`src/rtl/clk_div_prog.sv`:
```
`default_nettype none
// =============================================================================
// Module   : clk_div_prog
// Purpose  : Programmable integer clock divider with period-aligned ratio
//            change handshake, output tick and lock indication.
//            Optional build macro: CLK_DIV_ODD_DUTY_EN (50 % duty for odd N).
// Revision : 1.0
// =============================================================================
module clk_div_prog #(
  parameter int WIDTH   = 8,
  parameter int DEF_DIV = 4
) (
  input  logic             clk,
  input  logic             rst,
  input  logic             en,
  input  logic [WIDTH-1:0] div_val,
  input  logic             div_load,
  output logic             div_ack,
  output logic             clk_out,
  output logic             tick,
  output logic             locked
);

  localparam logic [1:0]       S_IDLE    = 2'd0;
  localparam logic [1:0]       S_RUN     = 2'd1;
  localparam logic [1:0]       S_PEND    = 2'd2;
  localparam logic [WIDTH-1:0] DEF_RATIO = WIDTH'(DEF_DIV);
  localparam logic [WIDTH-1:0] ONE       = WIDTH'(1);
  localparam logic [WIDTH-1:0] TWO       = WIDTH'(2);

  logic [1:0]       state_q, state_d;
  logic [WIDTH-1:0] ratio_q, ratio_d;
  logic [WIDTH-1:0] shadow_q, shadow_d;
  logic [WIDTH-1:0] cnt_q, cnt_d;
  logic             clk_out_q, clk_out_d;
  logic             tick_q, tick_d;
  logic             ack_q, ack_d;
  logic             locked_q, locked_d;

  logic [WIDTH-1:0] half;
  logic [WIDTH-1:0] clamped;
  logic             wrap;
  logic             capture;
  logic             running;

  assign half    = ratio_q >> 1;
  assign clamped = (div_val < TWO) ? TWO : div_val;
  assign wrap    = (cnt_q == (ratio_q - ONE));
  // The ack cycle also blocks capture so a still-high request is not taken twice.
  assign capture = div_load && !ack_q && (state_q != S_PEND);
  assign running = en && (state_q != S_IDLE);

  always_ff @(posedge clk or negedge rst) begin
    if (!rst) begin
      state_q   <= S_IDLE;
      ratio_q   <= DEF_RATIO;
      shadow_q  <= DEF_RATIO;
      cnt_q     <= '0;
      clk_out_q <= 1'b0;
      tick_q    <= 1'b0;
      ack_q     <= 1'b0;
      locked_q  <= 1'b0;
    end else begin
      state_q   <= state_d;
      ratio_q   <= ratio_d;
      shadow_q  <= shadow_d;
      cnt_q     <= cnt_d;
      clk_out_q <= clk_out_d;
      tick_q    <= tick_d;
      ack_q     <= ack_d;
      locked_q  <= locked_d;
    end
  end

  always_comb begin
    state_d = state_q;
    case (state_q)
      S_IDLE: begin
        if (en) state_d = S_RUN;
      end
      S_RUN: begin
        if (!en)          state_d = S_IDLE;
        else if (capture) state_d = S_PEND;
      end
      S_PEND: begin
        if (!en)       state_d = S_IDLE;
        else if (wrap) state_d = S_RUN;
      end
      default: state_d = S_IDLE;
    endcase
  end

  always_comb begin
    shadow_d = shadow_q;
    ratio_d  = ratio_q;
    cnt_d    = cnt_q;
    if (capture) shadow_d = clamped;
    // Outside a running period there is nothing to protect: commit at once.
    if ((state_q == S_IDLE) || (state_d == S_IDLE)) begin
      ratio_d = shadow_d;
    end else if ((state_q == S_PEND) && wrap) begin
      ratio_d = shadow_q;
    end
    if (!running || wrap) cnt_d = '0;
    else                  cnt_d = cnt_q + ONE;
  end

  always_comb begin
    clk_out_d = running && (cnt_q < half);
    tick_d    = running && (cnt_q == '0);
    ack_d     = capture;
    locked_d  = locked_q;
    if (!running || (state_d == S_PEND)) locked_d = 1'b0;
    else if ((state_q == S_RUN) && wrap) locked_d = 1'b1;
  end

  assign div_ack = ack_q;
  assign tick    = tick_q;
  assign locked  = locked_q;

`ifdef CLK_DIV_ODD_DUTY_EN
  logic fall_q;

  // Half-cycle extension of the high phase for odd ratios only.
  always_ff @(negedge clk or negedge rst) begin
    if (!rst) fall_q <= 1'b0;
    else      fall_q <= clk_out_q & ratio_q[0];
  end

  assign clk_out = clk_out_q | (fall_q & (state_q != S_IDLE));
`else
  assign clk_out = clk_out_q;
`endif

endmodule
`default_nettype wire

```
`config.mk`:
```
export PLATFORM = asap7
export DESIGN_NAME = clk_div_prog
export DESIGN_NICKNAME = d
export VERILOG_FILES = /design/src/rtl/clk_div_prog.sv
export SDC_FILE = /design/constraint.sdc
export NUM_CORES = 1
export LEC_CHECK = 0
export BUFFER_PORTS_ARGS = -buffer_cell BUFx2_ASAP7_75t_R
export CAP_MARGIN = 20
export CORE_UTILIZATION = 30
export CORNER = TC
export CTS_BUF_LIST = BUFx8_ASAP7_75t_R
export DETAILED_ROUTE_END_ITERATION = 8
export GPL_TIMING_DRIVEN = 1
export PLACE_DENSITY_LB_ADDON = 0.25
export SYNTH_ARGS = -nofsm -noshare
export SYNTH_HDL_FRONTEND = slang
export SYNTH_SLANG_ARGS = --single-unit
```
`constraint.sdc`:
```
# times in ps, capacitances in fF
create_clock -name clk -period 370 [get_ports clk]
set_clock_uncertainty 20 [all_clocks]
set_input_delay 37 -clock clk [delete_from_list [all_inputs] [get_ports clk]]
set_output_delay 37 -clock clk [all_outputs]
set_load 5 [all_outputs]
```
`asap7_excerpts/config.mk`:
```
# From asap7/config.mk (excerpt)
# The design's config.mk overrides what is set with ?=.
export DONT_USE_CELLS          = *x1p*_ASAP7* *xp*_ASAP7*
export DONT_USE_CELLS          += SDF* ICG*
export MIN_ROUTING_LAYER       ?= M2
export MIN_CLK_ROUTING_LAYER   ?= M4
export MAX_ROUTING_LAYER       ?= M7
```
`asap7_excerpts/tech.lef`:
```
# From asap7/lef/asap7_tech_1x_201209.lef (excerpt)
LAYER M1
  TYPE ROUTING ;
  DIRECTION VERTICAL ;
  PITCH 0.036 ;
  WIDTH 0.018 ;
END M1
LAYER M2
  TYPE ROUTING ;
  DIRECTION HORIZONTAL ;
  WIDTH 0.018 ;
  PITCH 0.045 0.036 ;
END M2
LAYER M3
  TYPE ROUTING ;
  DIRECTION VERTICAL ;
  PITCH 0.036 ;
  WIDTH 0.018 ;
END M3
LAYER M4
  TYPE ROUTING ;
  DIRECTION HORIZONTAL ;
  PITCH 0.048 ;
  WIDTH 0.024 ;
END M4
LAYER M5
  TYPE ROUTING ;
  DIRECTION VERTICAL ;
  PITCH 0.048 ;
  WIDTH 0.024 ;
END M5
LAYER M6
  TYPE ROUTING ;
  DIRECTION HORIZONTAL ;
  PITCH 0.064 ;
  WIDTH 0.032 ;
END M6
LAYER M7
  TYPE ROUTING ;
  DIRECTION VERTICAL ;
  PITCH 0.064 ;
  WIDTH 0.032 ;
  TYPE ROUTING ;
  DIRECTION VERTICAL ;
END M7
# From asap7/lef/asap7sc7p5t_28_R_1x_220121a.lef (excerpt)
SITE asap7sc7p5t
  CLASS CORE ;
  SIZE 0.054 BY 0.270 ;
END asap7sc7p5t
```
`asap7_excerpts/setRC.tcl`:
```
# From asap7/setRC.tcl (excerpt)
# Resistance in kohm and capacitance in fF, per um of wire. Final timing uses extracted values instead.
set_layer_rc -layer M2 -resistance 4.62311E-02 -capacitance 1.84542E-01
set_layer_rc -layer M3 -resistance 3.63251E-02 -capacitance 1.53955E-01
set_layer_rc -layer M4 -resistance 2.03083E-02 -capacitance 1.89434E-01
set_layer_rc -layer M5 -resistance 1.93005E-02 -capacitance 1.71593E-01
set_layer_rc -layer M6 -resistance 1.18619E-02 -capacitance 1.76146E-01
set_layer_rc -layer M7 -resistance 1.25311E-02 -capacitance 1.47030E-01
set_wire_rc -signal -resistance 3.23151E-02 -capacitance 1.73323E-01
set_wire_rc -clock -resistance 5.13971E-02 -capacitance 1.44549E-01
```
`asap7_excerpts/cells.lib`:
```
/* Parts of the Liberty data used for synthesis and timing (excerpt, values as in the source). It
   holds, for a selection of cell families, the type with the most total area after synthesis (run
   1). Some cells of the worst setup path after synthesis (run 1) are included. Some of that path's
   arcs have their delay table, with only the index points near the path's slews and loads. Where
   several tables fit an arc's edges, the slowest sets its delay; tables that set no delay on this
   path are left out. The other tables are samples, cut to their first index points. All files have
   the units and conditions of the first. Other cells, attributes and tables are omitted. */
/* asap7/lib/NLDM/asap7sc7p5t_SEQ_RVT_TT_nldm_220123.lib */
library (asap7sc7p5t_SEQ_RVT_TT_nldm_220123) {
  delay_model : table_lookup;
  capacitive_load_unit (1,ff);
  leakage_power_unit : "1pW";
  time_unit : "1ps";
  voltage_unit : "1V";
  input_threshold_pct_fall : 50;
  input_threshold_pct_rise : 50;
  nom_temperature : 25;
  nom_voltage : 0.7;
  output_threshold_pct_fall : 50;
  output_threshold_pct_rise : 50;
  slew_lower_threshold_pct_fall : 10;
  slew_lower_threshold_pct_rise : 10;
  slew_upper_threshold_pct_fall : 90;
  slew_upper_threshold_pct_rise : 90;
  operating_conditions (PVT_0P7V_25C) {
    process : 1;
    temperature : 25;
    voltage : 0.7;
  }
  lu_table_template (delay_template_7x7) {
    variable_1 : input_net_transition;
    variable_2 : total_output_net_capacitance;
  }
  power_lut_template (passive_power_template_7x1) {
    variable_1 : input_transition_time;
  }
  cell (DFFASRHQNx1_ASAP7_75t_R) {
    area : 0.37908;
    leakage_power () {
      value : 288.555;
    }
    pin (QN) {
      direction : output;
      function : "IQN";
      max_capacitance : 46.08;
      timing () {
        related_pin : "CLK";
        timing_sense : non_unate;
        timing_type : rising_edge;
        cell_fall (delay_template_7x7) {
          index_1 ("5, 10");
          index_2 ("2.88, 5.76");
          values ( \
            "67.2161, 80.6453", \
            "68.9454, 82.3745" \
          );
        }
      }
    }
    pin (CLK) {
      direction : input;
      capacitance : 0.462899;
      rise_capacitance : 0.462899;
      fall_capacitance : 0.461096;
      internal_power () {
        when : "(!D * !RESETN * !SETN * !QN)";
        rise_power (passive_power_template_7x1) {
          index_1 ("5, 10");
          values ( \
            "0.267014, 0.264108" \
          );
        }
      }
    }
    pin (D) {
      direction : input;
      capacitance : 0.561679;
      rise_capacitance : 0.561679;
      fall_capacitance : 0.558755;
    }
    pin (RESETN) {
      direction : input;
      capacitance : 0.73979;
      rise_capacitance : 0.73979;
      fall_capacitance : 0.737324;
    }
    pin (SETN) {
      direction : input;
      capacitance : 1.07945;
      rise_capacitance : 1.07724;
      fall_capacitance : 1.07945;
    }
    ff (IQN,IQNN) {
      clear : "!SETN";
      clocked_on : "CLK";
      next_state : "!D";
      preset : "!RESETN";
    }
  }
}
/* asap7/lib/NLDM/asap7sc7p5t_SIMPLE_RVT_TT_nldm_211120.lib.gz */
library (asap7sc7p5t_SIMPLE_RVT_TT_nldm_211120) {
  lu_table_template (delay_template_7x7_x1) {
    variable_1 : input_net_transition;
    variable_2 : total_output_net_capacitance;
  }
  power_lut_template (power_template_7x7_x1) {
    variable_1 : input_transition_time;
    variable_2 : total_output_net_capacitance;
  }
  cell (AND2x2_ASAP7_75t_R) {
    area : 0.08748;
    leakage_power () {
      value : 149.786;
    }
    pin (Y) {
      direction : output;
      function : "(A * B)";
      max_capacitance : 92.16;
      timing () {
        related_pin : "B";
        timing_sense : positive_unate;
        timing_type : combinational;
        cell_rise (delay_template_7x7_x1) {
          index_1 ("5, 10, 20");
          index_2 ("1.44, 2.88, 5.76");
          values ( \
            "19.3874, 22.9997, 29.2926", \
            "21.042, 24.6474, 30.9179", \
            "24.0901, 27.6689, 33.958" \
          );
        }
      }
      internal_power () {
        related_pin : "B";
        rise_power (power_template_7x7_x1) {
          index_1 ("5, 10");
          index_2 ("1.44, 2.88, 5.76");
          values ( \
            "0.175097, 0.183024, 0.191141", \
            "0.171715, 0.179555, 0.187858" \
          );
        }
      }
    }
    pin (A) {
      direction : input;
      capacitance : 0.483326;
      rise_capacitance : 0.483326;
      fall_capacitance : 0.470103;
    }
    pin (B) {
      direction : input;
      capacitance : 0.526322;
      rise_capacitance : 0.526025;
      fall_capacitance : 0.526322;
    }
  }
  cell (NAND2x1_ASAP7_75t_R) {
    area : 0.08748;
    leakage_power () {
      value : 91.2355;
    }
    pin (Y) {
      direction : output;
      function : "(!A) + (!B)";
      max_capacitance : 46.08;
    }
    pin (A) {
      direction : input;
      capacitance : 0.990183;
      rise_capacitance : 0.990183;
      fall_capacitance : 0.953971;
    }
    pin (B) {
      direction : input;
      capacitance : 0.990331;
      rise_capacitance : 0.988843;
      fall_capacitance : 0.990331;
    }
  }
  cell (OR2x2_ASAP7_75t_R) {
    area : 0.08748;
    pin (Y) {
      direction : output;
      function : "(A) + (B)";
      max_capacitance : 92.16;
      timing () {
        related_pin : "B";
        timing_sense : positive_unate;
        timing_type : combinational;
        cell_fall (delay_template_7x7_x1) {
          index_1 ("20, 40, 80");
          index_2 ("1.44, 2.88");
          values ( \
            "27.3217, 30.7461", \
            "33.2661, 36.7419", \
            "41.655, 45.286" \
          );
        }
      }
    }
    pin (A) {
      direction : input;
      capacitance : 0.506717;
      rise_capacitance : 0.495458;
      fall_capacitance : 0.506717;
    }
    pin (B) {
      direction : input;
      capacitance : 0.520764;
      rise_capacitance : 0.520764;
      fall_capacitance : 0.519559;
    }
  }
  cell (OR3x1_ASAP7_75t_R) {
    area : 0.08748;
    pin (Y) {
      direction : output;
      function : "(A) + (B) + (C)";
      max_capacitance : 46.08;
      timing () {
        related_pin : "A";
        timing_sense : positive_unate;
        timing_type : combinational;
        cell_fall (delay_template_7x7_x1) {
          index_1 ("40, 80");
          index_2 ("0.72, 1.44, 2.88");
          values ( \
            "35.1281, 38.7962, 44.7739", \
            "43.2963, 47.0516, 53.1983" \
          );
        }
      }
      timing () {
        related_pin : "C";
        timing_sense : positive_unate;
        timing_type : combinational;
        cell_fall (delay_template_7x7_x1) {
          index_1 ("10, 20");
          index_2 ("1.44, 2.88");
          values ( \
            "32.6708, 38.621", \
            "34.7543, 40.6799" \
          );
        }
      }
    }
    pin (A) {
      direction : input;
      capacitance : 0.591509;
      rise_capacitance : 0.591509;
      fall_capacitance : 0.589412;
    }
    pin (B) {
      direction : input;
      capacitance : 0.553062;
      rise_capacitance : 0.541743;
      fall_capacitance : 0.553062;
    }
    pin (C) {
      direction : input;
      capacitance : 0.553348;
      rise_capacitance : 0.540973;
      fall_capacitance : 0.553348;
    }
  }
  cell (XOR2x2_ASAP7_75t_R) {
    area : 0.16038;
    pin (Y) {
      direction : output;
      function : "(A * !B) + (!A * B)";
      max_capacitance : 92.16;
      timing () {
        related_pin : "B";
        timing_sense : negative_unate;
        timing_type : combinational;
        when : "A";
        cell_rise (delay_template_7x7_x1) {
          index_1 ("10, 20, 40");
          index_2 ("1.44, 2.88, 5.76");
          values ( \
            "34.2749, 38.0655, 44.5554", \
            "37.7394, 41.5295, 48.0387", \
            "43.6157, 47.4716, 53.9766" \
          );
        }
      }
    }
    pin (A) {
      direction : input;
      capacitance : 0.920837;
      rise_capacitance : 0.839147;
      fall_capacitance : 0.920837;
    }
    pin (B) {
      direction : input;
      capacitance : 0.972031;
      rise_capacitance : 0.972031;
      fall_capacitance : 0.964337;
    }
  }
}
```
======== Use of the excerpt's cells after synthesis (run 1) ========
cells by type
  library cell      number  area of all instances (um2)
  DFFASRHQNx1       30      11.372
  AND2x2            15      1.312
  NAND2x1           14      1.225
  XOR2x2            5       0.802
  OR3x1             7       0.612
  OR2x2             4       0.350
  other types (32)  118     12.116
  all cells         193     27.789

======== Slew, load and delay along the worst setup path after synthesis (run 1) ========
OpenSTA, ideal clock, no wires.
start of the path
  kind .................................... register to register
  clock arrival at the launching flip-flop .. 0.0 ps
arc by arc
  library cell  timing arc  edges         input transition (ps)  output load (fF)  arc delay (ps)
  DFFASRHQNx1   CLK -> QN   rise -> fall  0.0                    4.47              72.9
  OR3x1         A -> Y      fall -> fall  48.3                   2.60              45.4
  OR2x2         B -> Y      fall -> fall  25.0                   2.08              30.4
  OR3x1         C -> Y      fall -> fall  14.2                   2.05              36.1
  OR2x2         B -> Y      fall -> fall  21.5                   1.51              27.9
  XOR2x2        B -> Y      fall -> rise  11.5                   0.53              32.4
  AND2x2        B -> Y      rise -> rise  9.1                    0.56              18.6
at the end point
  arrival ................................. 263.6 ps
  required time ........................... 331.3 ps
  setup slack ............................. 67.7 ps

==> summary.md, run 1 <==
| Metric | Value |
|---|---|
| Outcome | completed |
| Adder-cell area share of the yosys netlist | 0.944% |
| Worst setup startpoint | ratio_q[1]$_DFFE_PN0P_ |
| Synth Flop Type | DFFASRHQNx1 |
| Final Hold Slack | 3.42 ps |
| Worst skew pair latency | around 47 ps |
| Drt drc | 0 |
| CTS Hold Bufs | 6 |
| CP required | between 300 and 400 ps |
| DP Worst Slack | 39.6 ps |
| Storage element area | 11.4 um^2 |
| Detail Placement HPWL | 373 um |
| Worst setup EP type | register |
| Async set-reset flop share out of synthesis | 100% |
| Largest family of logic cells by synthesized area | simple AND/OR/NAND/NOR gates |
| Num ports | 16 |
| GRT Total Usage | approximately 4.6% |
| Initial Util | 30.8% |
| Die H | 11.6 um |
| Clock-pin slew of the registers on the worst-case setup and hold paths | ~15 ps |
| Share of layout cells above drive strength 1 | 34.4% |
| Filler cell count in the final layout | 464 |
| Multi-input gate area | 14.3 um^2 |
| CTS tree | built |
| Routed via count | 1867 |
| Hold path startpoint | div_val[0] |
| Top cell type's share of synthesized area | about two fifths |
| Synthesized area | roughly 28 um^2 |
| First-pass GRT wire length | 799 um |
| Xor/xnor share of the synthesized area | 6.98% |
| Mean Syn Cell Area | roughly 0.14 um^2 |
| CP Class | register to register |
| Netlist cell types | 38 |
| Final ANT Viol Nets | 0 |
| Worst min path class | input pin to register |
| Peak VDD IR | about 2.3 mV |
| CTS H-tree depth | 2 |
| Finished Layout Cells | 314 |
| Diodes inserted | 0 |
| Largest net degree at the start of global routing | 31 |
| M3 routed WL | 246 um |
| RSZ-0062 raised after global routing | no |
| Routed len/inst | ~1.6 um |
| Wire length on M4 | 33 um |
| M2 Wirelength | ~210 um |
| Top cells by count, synth | 30 x DFFASRHQNx1, 20 x INVx1, 15 x AND2x2, 15 x AND3x1, 14 x NAND2x1 |
| Min Tclk post-route | 330 ps |
| Final setup fails | 0 |
| Yosys Warn Count | 1 |
| Simple-Gate Fraction of Synth Area | between 20 and 25% |
| Number of global-route vias before repair | 1640 |
| Final worst path period share | 89.2% |
| Root Driver | BUFx8 |
| PostCTS Resize Cnt | 0 |
| FMAX | 3030 MHz |
| Vias per std cell | 5.95 |
| Reg-to-reg critical path startpoint | ratio_q[1]$_DFFE_PN0P_ |
| Largest cells by area after synthesis | DFFASRHQNx1 41%, AND2x2 4.7%, AND3x1 4.7% |
| Buffer count from post-CTS setup fixing | 0 |
| Slew HR | between 50% and 60% |
| Maximum buffer depth of the clock tree | 2 |
| Synth Instances | around 190 |
| Power density over the cells | between 8000 and 9000 nW/um^2 |
| Core ar. | 90.3 um^2 |
| Final WS setup | ~40 ps |
| Compound-gate portion of the synthesized area | 19.5% |
| IO buf count | 15 |
| Cell accounting for the most synthesized area | DFFASRHQNx1 |
| Nets | ~260 |
| Dpl cells | 300 |
| Final Hold Vio Count | 0 |
| WL final | 496 um |
| Critical Path Source Type | register |
| Drt pass-1 iters | 2 |
| FF+latch count, synth | 30 |
| DR iter-0 viols | 41 |
| Crit path DAT | 340 ps |
| Rows | 35 |
| Sum of negative setup slack | 0 ps |
| Count leader, synth | DFFASRHQNx1 |
| GP Congestion | 0.544 |
| Area growth, synth to finish | 18.7% |
| Max Cap Viol | 0 |
| Sequential-to-total area share from yosys stat | 40.9% |
| Maximum fanout along the worst path | 11 |
| DIE AREA | 135 um^2 |
| Worst slew pin tran | 137 ps |
| Die W | roughly 12 um |
| Pins Over Slew Limit | 0 |
| Cts bufs inserted | 5 |
| Grt ovf | 0 |
| Leakage | roughly 22 nW |
| Clk sinks | 30 |
==> worst max-delay path, cell delays in order, from the launching register on <==
cell,delay [ps]
DFFASRHQNx1,88
AND5x1,57
XNOR2x2,42
NOR3x1,42
AND2x2,36
OA211x2,26
==> routing by layer <==
layer  global-route usage [%]  vias up  share of wire, %
M4                       1.71        8               6.7
M7                          0        -                 0
M5                       1.07        0               1.4
M3                       8.83       63                50
M2                       10.8     1063                42
M6                          0        0                 0
M1                          -      733                 -
==> sequential cells by signal, summed over array words and instances, names as in the netlist <==
name and flops:
clk_out 1, cnt_q 8, div_ack 1, locked 1, ratio_q 8, shadow_q 8
state_q 2, tick 1
==> final timing paths <==
path / cells after the start / slack [ps] / endpoint
hold reg to reg: 2 / 52 / shadow_q[4]$_DFF_PN0_
hold / removal: 3 / 3 / shadow_q[0]$_DFF_PN0_
setup / recovery: 5 / 40 / state_q[0]$_DFF_PN0_
setup reg to reg: 5 / 40 / state_q[0]$_DFF_PN0_
max in group asynchronous: 2 / 261 / ratio_q[2]$_DFFE_PN1P_
min in group asynchronous: 2 / 5 / shadow_q[1]$_DFF_PN0_
==> layout make-up <==
| type | count | area share [%] |
|---|---|---|
| tie | 30 | 3.98 |
| clock buffer | 6 | 3.18 |
| tap | 70 | 6.19 |
| timing repair buffer | 23 | 5.17 |
| multi-input combinational | 131 | 43.5 |
| sequential | 30 | 34.5 |
| clock inverter | 2 | 0.442 |
| inverter | 22 | 3.05 |
==> stage by stage <==
stage	cell area, um^2	util [%]	power [W]
after floorplan	29.1	-	0.000174
after global placement	31.3	34.7	0.000182
after detailed placement	31.3	34.7	0.000183
after CTS	33.0	36.5	0.000279
after global routing	33.0	36.5	0.000287
final	33.0	36.5	0.000277
==> cell families after synthesis <==
| logic type | after synthesis |
|---|---|
| flops | 30 |
| buf+inv | 31 |
| simple gates | 71 |
| fa+ha+maj | 2 |
| other cells | 1 |
| xor+xnor | 12 |
| compound gates | 46 |
==> cell usage in the layout, fill, tap and decap left out, drive strengths merged, types with 7 or more instances in the layout <==
cell type and instances:
OR3 7, OA21 10, DFFASRHQN 30, INV 24, AND3 15, AO21 11
AND2 16, BUF 29, TIEHI 30, NAND2 14
==> report_power, final <==
| part | internal (W) | leakage, nW | switching [W] | total (W) |
|---|---|---|---|---|
| sequential | 0.0000879 | 4.98 | 0.0000132 | 0.000101 |
| combinational | 0.0000403 | 15.1 | 0.0000405 | 0.0000809 |
| clock | 0.0000570 | 1.59 | 0.0000384 | 0.0000954 |
(Power assumes the default switching activity.)
==> run 2: changes to the inputs <==
--- a/config.mk
+++ b/config.mk
@@ -5,6 +5,7 @@
 export SDC_FILE = /design/constraint.sdc
 export NUM_CORES = 1
 export LEC_CHECK = 0
+export ABC_AREA = 1
 export BUFFER_PORTS_ARGS = -buffer_cell BUFx2_ASAP7_75t_R
 export CAP_MARGIN = 20
 export CORE_UTILIZATION = 30
@@ -13,6 +14,7 @@
 export DETAILED_ROUTE_END_ITERATION = 8
 export GPL_TIMING_DRIVEN = 1
 export PLACE_DENSITY_LB_ADDON = 0.25
+export SKIP_LAST_GASP = 1
 export SYNTH_ARGS = -nofsm -noshare
 export SYNTH_HDL_FRONTEND = slang
 export SYNTH_SLANG_ARGS = --single-unit
==> run 2 against run 1 <==
Synthesized area up 5.0%. Register-to-register slack got worse by 27 ps. Power increased by 11%. Largest power group is now combinational logic. Critical path type unchanged. Maximum frequency shrank 7.5%. Sequential share of layout area fell by 2.3 points. Routed wire length down 6.0%. Flip-flop and latch count did not move.
==> summary.md, run 2 <==
| Metric | Value |
|---|---|
| Number of global-route vias before repair | 1798 (was 1640) |
| Largest net degree at the start of global routing | 31 (unchanged) |
| CP required | 379 ps (was 380 ps) |
| Cts bufs inserted | 5 (unchanged) |
| Detail Placement HPWL | 354 um (was 373 um) |
| Min Tclk post-route | 357 ps (was 330 ps) |
| Grt ovf | 0 (unchanged) |
| Worst slew pin tran | 142 ps (was 137 ps) |
| Count leader, synth | INVx1 (was DFFASRHQNx1) |
| Crit-path slowest cell | DFFASRHQNx1 (unchanged) |
| CTS H-tree depth | 2 (unchanged) |
| Async set-reset flop share out of synthesis | 100% (unchanged) |
| Critical Path Source Type | register (unchanged) |
| Capturing point of the worst reg2reg path | ratio_q[5]$_DFFE_PN0P_ (was state_q[0]$_DFF_PN0_) |
| Clock network fraction of total power | 29.9% (was 34.4%) |
| FMAX | 2800 MHz (was 3030 MHz) |
| R2r setup slk | 13 ps (was 40 ps) |
| Max Used Layer | M5 (unchanged) |
| Delay-heaviest family, CP | simple AND/OR/NAND/NOR gates (unchanged) |
| Root Driver | BUFx8 (unchanged) |
| Routed len/inst | 1.33 um (was 1.58 um) |
| Combinational share of power | 37.8% (was 29.2%) |
| Nets | 291 (was 255) |
| Num ports | 16 (unchanged) |
| Die H | 11.9 um (was 11.6 um) |
| Crit-path cells | NAND3x2, XOR2x2, XOR2x2, NAND2x1, NOR2x1, NAND2x2, NOR2x2, AOI21x1, BUFx6f, NAND2x1, NAND2x1 (was AND5x1, XNOR2x2, NOR3x1, AND2x2, OA211x2) |
| Biggest regs | cnt_q: 8 flops, ratio_q: 8 flops, shadow_q: 8 flops (unchanged) |
| Clock-pin slew of the registers on the worst-case setup and hold paths | 15 ps (about the same) |
| Top cell type's share of synthesized area | 39.0% (was 40.9%) |
| Synth Instances | 222 (was 193) |
| Drt pass-1 iters | 2 (unchanged) |
| Core Util, Final | 37.0% (was 36.5%) |
| CP dominant cell by count | NAND2x1 |
| Core ar. | 95.5 um^2 (was 90.3 um^2) |
| Peak VDD IR | 2.09 mV (was 2.28 mV) |
| Synth Flop Type | DFFASRHQNx1 (unchanged) |
| Routed via count | 1874 (was 1867) |
| Diodes inserted | 0 (unchanged) |
| Cell accounting for the most synthesized area | DFFASRHQNx1 (unchanged) |
| Worst skew pair latency | 47 ps (about the same) |
| Sequential share of power | 32.3% (was 36.5%) |
| Cells on worst reg2reg path | 11 (was 5) |
| Net switching power | 0.000113 W (was 0.0000921 W) |
| Share of layout cells above drive strength 1 | 24.7% (was 34.4%) |
| Leakage | 23.1 nW (was 21.7 nW) |
| Crit path DAT | 366 ps (was 340 ps) |
| Pins Over Slew Limit | 0 (unchanged) |
| PostCTS Resize Cnt | 0 (unchanged) |
| Worst Hold End | shadow_q[0]$_DFF_PN0_ (unchanged) |
| Maximum fanout along the worst path | 8 (was 11) |
| Die W | 11.9 um (was 11.6 um) |
| DR iter-0 viols | 33 (was 41) |
| Outcome | completed (unchanged) |
| Maximum buffer depth of the clock tree | 2 (unchanged) |
| Vias per std cell | 5.34 (was 5.95) |
| M2 Wirelength | 206 um (was 210 um) |
| Reg-to-reg critical path startpoint | ratio_q[2]$_DFFE_PN1P_ (was ratio_q[1]$_DFFE_PN0P_) |
| CTS tree | built (unchanged) |
| Multi-input gate area | 15.4 um^2 (was 14.3 um^2) |
| Synthesized area | 29.2 um^2 (was 27.8 um^2) |
| Top cells by count, synth | 40 x INVx1, 30 x DFFASRHQNx1, 28 x NAND2x1, 23 x NOR2x1, 17 x AO21x1 (was 30 x DFFASRHQNx1, 20 x INVx1, 15 x AND2x2, 15 x AND3x1, 14 x NAND2x1) |
| Final Hold Slack | 0.449 ps (was 3.42 ps) |
| Max stage delay on crit path | 78 ps (was 88 ps) |
| Initial Util | 30.5% (was 30.8%) |
| Final setup fails | 0 (unchanged) |
| GRT Total Usage | 4.43% (was 4.59%) |
| Sequential-to-total area share from yosys stat | 39.0% (was 40.9%) |
| Hold path startpoint | div_val[0] (unchanged) |
| Worst min path class | input pin to register (unchanged) |
| DIE AREA | 141 um^2 (was 135 um^2) |
| Power density over the cells | 8720 nW/um^2 (was 8410 nW/um^2) |
| Max Cap Viol | 0 (unchanged) |
| Commonest cells after routing, fill and taps aside | 40 x INVx1, 30 x DFFASRHQNx1, 30 x TIEHIx1 (was 30 x DFFASRHQNx1, 30 x TIEHIx1, 21 x BUFx2) |
| Netlist cell types | 30 (was 38) |
| Rows | 36 (was 35) |
| Internal | 0.000195 W (was 0.000185 W) |
| Final Hold Vio Count | 0 (unchanged) |
| Sw Share | 36.8% (was 33.2%) |
| Largest cells by area after synthesis | DFFASRHQNx1 39%, NAND2x1 8.4%, NOR2x1 6.9% (was DFFASRHQNx1 41%, AND2x2 4.7%, AND3x1 4.7%) |
| Drt drc | 0 (unchanged) |
| Final ANT Viol Nets | 0 (unchanged) |
| Slew HR | 55.7% (was 57.2%) |
| Worst setup EP type | register (unchanged) |
| Yosys Warn Count | 1 (unchanged) |
| M3 routed WL | 222 um (was 246 um) |
| CP Class | register to register (unchanged) |
| FF+latch count, synth | 30 (unchanged) |
| Buf+Inv Stages, Crit Path | 1 (was 0) |
| Filler cell count in the final layout | 497 (was 464) |
| Final worst path period share | 96.4% (was 89.2%) |
| GP Congestion | 0.532 (was 0.544) |
| WL final | 466 um (was 496 um) |
| Hold Path Depth | 4 (was 3) |
| IO buf count | 15 (unchanged) |
| Area growth, synth to finish | 21.2% (was 18.7%) |
| Commonest non-fill, non-tap cell in the layout | INVx1 |
| First-pass GRT wire length | 799 um (unchanged) |
| Wire length on M4 | 31 um (was 33 um) |
| Storage element area | 11.4 um^2 (unchanged) |
| RSZ-0062 raised after global routing | no (unchanged) |
| Mean Syn Cell Area | 0.131 um^2 (was 0.144 um^2) |
| Clk sinks | 30 (unchanged) |
## run 2: power groups by stage
stage,Combinational [W],Sequential [W],Clock [W]
3_3_place_gp,0.000112,0.000103,0
2_1_floorplan,0.0000990,0.000101,0
4_1_cts,0.000114,0.000101,0.0000939
6_report,0.000116,0.0000996,0.0000921
3_5_place_dp,0.000112,0.000103,0
5_1_grt,0.000123,0.000101,0.0000967
## run 2: cells by family after synthesis
logic type / Yosys count / synth area share, %
other cells: 1 / 0.150
simple gates: 82 / 28.3
flops: 30 / 39.0
buf+inv: 47 / 8.15
xor+xnor: 9 / 4.95
compound gates: 53 / 19.4
## run 2: layout make-up
class,count,area share [%]
Clock inverter,1,0.206
Sequential cell,30,32.2
Clock buffer,6,2.97
Tie cell,30,3.71
Tap cell,72,5.94
Inverter,42,5.28
Timing Repair Buffer,26,6.23
Multi-Input combinational cell,144,43.5
## run 2: routing by layer
layer	track usage, %	up-vias
M5	1.11	0
M4	1.89	7
M7	0	-
M6	0	0
M2	10.0	1032
M3	8.67	54
M1	-	781
## run 2: worst min-delay path, stage by stage
cell     delay [ps]
BUFx2            15
INVx1             6
OR3x1            15
OAI21x1           8
## run 2: worst max-delay path by stage
stage / cells after the start / to / start / slack, ps
after floorplan: 9 / ratio_q[0]$_DFFE_PN0P_ / ratio_q[0]$_DFFE_PN0P_ / 7
after global placement: 10 / ratio_q[7]$_DFFE_PN0P_ / ratio_q[1]$_DFFE_PN0P_ / -4
after detailed placement: 10 / ratio_q[7]$_DFFE_PN0P_ / ratio_q[1]$_DFFE_PN0P_ / -9
after CTS: 11 / ratio_q[7]$_DFFE_PN0P_ / ratio_q[1]$_DFFE_PN0P_ / 9
after global routing: 11 / ratio_q[4]$_DFFE_PN0P_ / ratio_q[2]$_DFFE_PN1P_ / 0.5
final: 11 / ratio_q[5]$_DFFE_PN0P_ / ratio_q[2]$_DFFE_PN1P_ / 13
## run 2: per-stage QoR
step	TNS [ps]	setup WS (ps)	instance area, um^2	power (W)	cells
5_1_grt	0	0.483	35.4	0.000320	351
3_3_place_gp	-20.1	-4.15	33.8	0.000214	340
6_report	0	13.2	35.4	0.000308	351
4_1_cts	0	9.10	35.2	0.000309	350
2_1_floorplan	0	7.09	30.4	0.000200	251
3_5_place_dp	-63.9	-9.19	33.8	0.000215	340
## run 2: repair_timing
action | 4_1_cts | 5_1_grt
endpoints found under the setup margin | 8 | 13
setup buffers | 1 | 1
pin swaps | 1 | 1
hold buffers | 2 | 0
endpoints found under the hold margin | 29 | 0
==> run 3: changes to the inputs <==
--- a/config.mk
+++ b/config.mk
@@ -14,6 +14,7 @@
 export DETAILED_ROUTE_END_ITERATION = 8
 export GPL_TIMING_DRIVEN = 1
 export PLACE_DENSITY_LB_ADDON = 0.25
+export SETUP_SLACK_MARGIN = 30.0
 export SKIP_LAST_GASP = 1
 export SYNTH_ARGS = -nofsm -noshare
 export SYNTH_HDL_FRONTEND = slang
==> constraint.sdc (replaced) <==
# times in ps, capacitances in fF
create_clock -name clk -period 370 [get_ports clk]
set_clock_uncertainty 20 [all_clocks]
set_input_delay 18.5 -clock clk [delete_from_list [all_inputs] [get_ports clk]]
set_output_delay 18.5 -clock clk [all_outputs]
set_load 5 [all_outputs]
==> run 3 against run 2 <==
Via count increased by 2.4%. Setup slack improved by 12 ps. Cell count is 4.0% higher. Clock-buffer cell count unchanged. Routed wire length grew 1.9%. Sequential share of layout area decreased by 0.93 points. Largest power group unchanged. Utilization increased by 1.1 points. Flip-flop and latch count is the same. Register-to-register slack gained 12 ps. Cell area up 3.0%. Sequential power about the same. Global-route usage up 0.32 points.
==> summary.md, run 3 (synthesis results as in run 2) <==
| Metric | Value |
|---|---|
| Slew HR | 60.9% (was 55.7%) |
| Clock-pin slew of the registers on the worst-case setup and hold paths | 15 ps (about the same) |
| CTS tree | built (unchanged) |
| Worst min path class | input pin to register (unchanged) |
| Root Driver | BUFx8 (unchanged) |
| Num ports | 16 (unchanged) |
| Drt drc | 0 (unchanged) |
| Finished Layout Cells | 365 (was 351) |
| Rows | 36 (unchanged) |
| CTS H-tree depth | 2 (unchanged) |
| Pins Over Slew Limit | 0 (unchanged) |
| Final Hold Vio Count | 0 (unchanged) |
| DR iter-0 viols | 47 (was 33) |
| Initial Util | 30.5% (unchanged) |
| Routed via count | 1919 (was 1874) |
| DIE AREA | 141 um^2 (unchanged) |
| Dpl cells | 339 (was 340) |
| Leakage | 24.4 nW (was 23.1 nW) |
| Maximum buffer depth of the clock tree | 2 (unchanged) |
| Max Cap Viol | 0 (unchanged) |
| Detail Placement HPWL | 357 um (was 354 um) |
| Min Tclk post-route | 345 ps (was 357 ps) |
| IO buf count | 15 (unchanged) |
| Design Power | 0.000312 W (was 0.000308 W) |
| GR Util M3 | 8.80% (was 8.67%) |
| Commonest cells after routing, fill and taps aside | 40 x INVx1, 30 x DFFASRHQNx1, 30 x TIEHIx1 (unchanged) |
| WL final | 475 um (was 466 um) |
| Outcome | completed (unchanged) |
| GR Layer Usage M4 | 1.98% (was 1.89%) |
| Die H | 11.9 um (unchanged) |
| Final ANT Viol Nets | 0 (unchanged) |
| Final setup fails | 0 (unchanged) |
| Worst setup EP type | register (unchanged) |
| Drt pass-1 iters | 2 (unchanged) |
| Area growth, synth to finish | 24.8% (was 21.2%) |
| GR Util M2 | 11.4% (was 10.0%) |
| Final Hold Slack | 2.48 ps (was 0.449 ps) |
| RSZ-0062 raised after global routing | yes (was no) |
| Cts bufs inserted | 5 (unchanged) |
| CP required | 379 ps (about the same) |
| GRT Total Usage | 4.74% (was 4.43%) |
| CP Class | register to register (unchanged) |
| Grt ovf | 0 (unchanged) |
| Clk sinks | 30 (unchanged) |
| Worst slew pin tran | 125 ps (was 142 ps) |
| Die W | 11.9 um (unchanged) |
| Biggest regs | cnt_q: 8 flops, ratio_q: 8 flops, shadow_q: 8 flops (unchanged) |
| Vias per std cell | 5.26 (was 5.34) |
| Peak VDD IR | 1.89 mV (was 2.09 mV) |
| Final worst path period share | 93.2% (was 96.4%) |
| Routed len/inst | 1.30 um (was 1.33 um) |
| Number of global-route vias before repair | 1901 (was 1798) |
| Crit path DAT | 354 ps (was 366 ps) |
| GP Congestion | 0.532 (about the same) |
| Sum of negative setup slack | 0 ps (unchanged) |
| FMAX | 2900 MHz (was 2800 MHz) |
| Power density over the cells | 8570 nW/um^2 (was 8720 nW/um^2) |
| Share of layout cells above drive strength 1 | 28.3% (was 24.7%) |
| GR peak layer | M2 (unchanged) |
| Filler cell count in the final layout | 503 (was 497) |
| Critical Path Source Type | register (unchanged) |
| Diodes inserted | 0 (unchanged) |
| Core ar. | 95.5 um^2 (unchanged) |
| Nets | 304 (was 291) |
| Largest net degree at the start of global routing | 29 (was 31) |
| Worst skew pair latency | 47 ps (about the same) |
| Commonest non-fill, non-tap cell in the layout | INVx1 (unchanged) |
| Maximum fanout along the worst path | 8 (unchanged) |
| First-pass GRT wire length | 854 um (was 799 um) |
## run 3: metal layers
layer	wire length (um)	share of wire [%]
M2	215	45
M4	26	5.5
M3	224	47
M6	0	0
M5	7	1.5
M7	0	0
## run 3: repair_timing
item / in CTS / in global routing
setup endpoints to repair: 13 / 17
cloned: 0 / 0
hold buffers: 13 / 0
setup buffers: 4 / 1
endpoints found under the hold margin: 36 / 0
gates resized for setup: 1 / 1
pin swaps: 7 / 1
## run 3: worst max-delay path: stages (launching register included)
cell and delay, ps:
DFFASRHQNx1 76, NAND3x2 38, XOR2x2 34, XOR2x2 27, NAND2x1 14, NOR2x1 16
NAND2x2 21, NOR2x2 14, AOI21x1 16, BUFx6f 24, NAND2x1 12, NAND2x1 12
## run 3: final cells by class
type                    instances  area [um^2]  area share [%]
clock inverters                 2        0.146           0.400
inverters                      42         1.87            5.13
flip-flops and latches         30         11.4            31.2
tie cells                      30         1.31            3.60
clock buffers                   6         1.05            2.88
well taps                      72         2.10            5.77
repair buffers                 39         3.18            8.73
multi-input cells             144         15.4            42.3
## run 3: worst paths after layout
path / start / end / slack, ps / cells past startpoint
max in group asynchronous: rst / shadow_q[7]$_DFF_PN0_ / 267 / 5
max: ratio_q[0]$_DFFE_PN0P_ / ratio_q[4]$_DFFE_PN0P_ / 25 / 11
max reg2reg: ratio_q[0]$_DFFE_PN0P_ / ratio_q[4]$_DFFE_PN0P_ / 25 / 11
min: en / state_q[0]$_DFF_PN0_ / 2 / 4
min in group asynchronous: rst / shadow_q[2]$_DFF_PN1_ / 7 / 5
min reg2reg: shadow_q[0]$_DFF_PN0_ / shadow_q[0]$_DFF_PN0_ / 40 / 1
## run 3: report_power, final
part	switching [W]	internal, W	leakage, nW
clock network	0.0000382	0.0000568	1.59
registers	0.0000121	0.0000882	4.89
logic	0.0000650	0.0000518	17.9
## run 3: metrics by stage
step           area [um^2]  setup WS (ps)  util (%)
4_1_cts               36.3           24.2      38.0
6_report              36.4           25.1      38.1
5_1_grt               36.4           12.8      38.1
3_5_place_dp          33.7          0.386      35.3
2_1_floorplan         30.4           12.7         -
3_3_place_gp          33.7           5.00      35.3
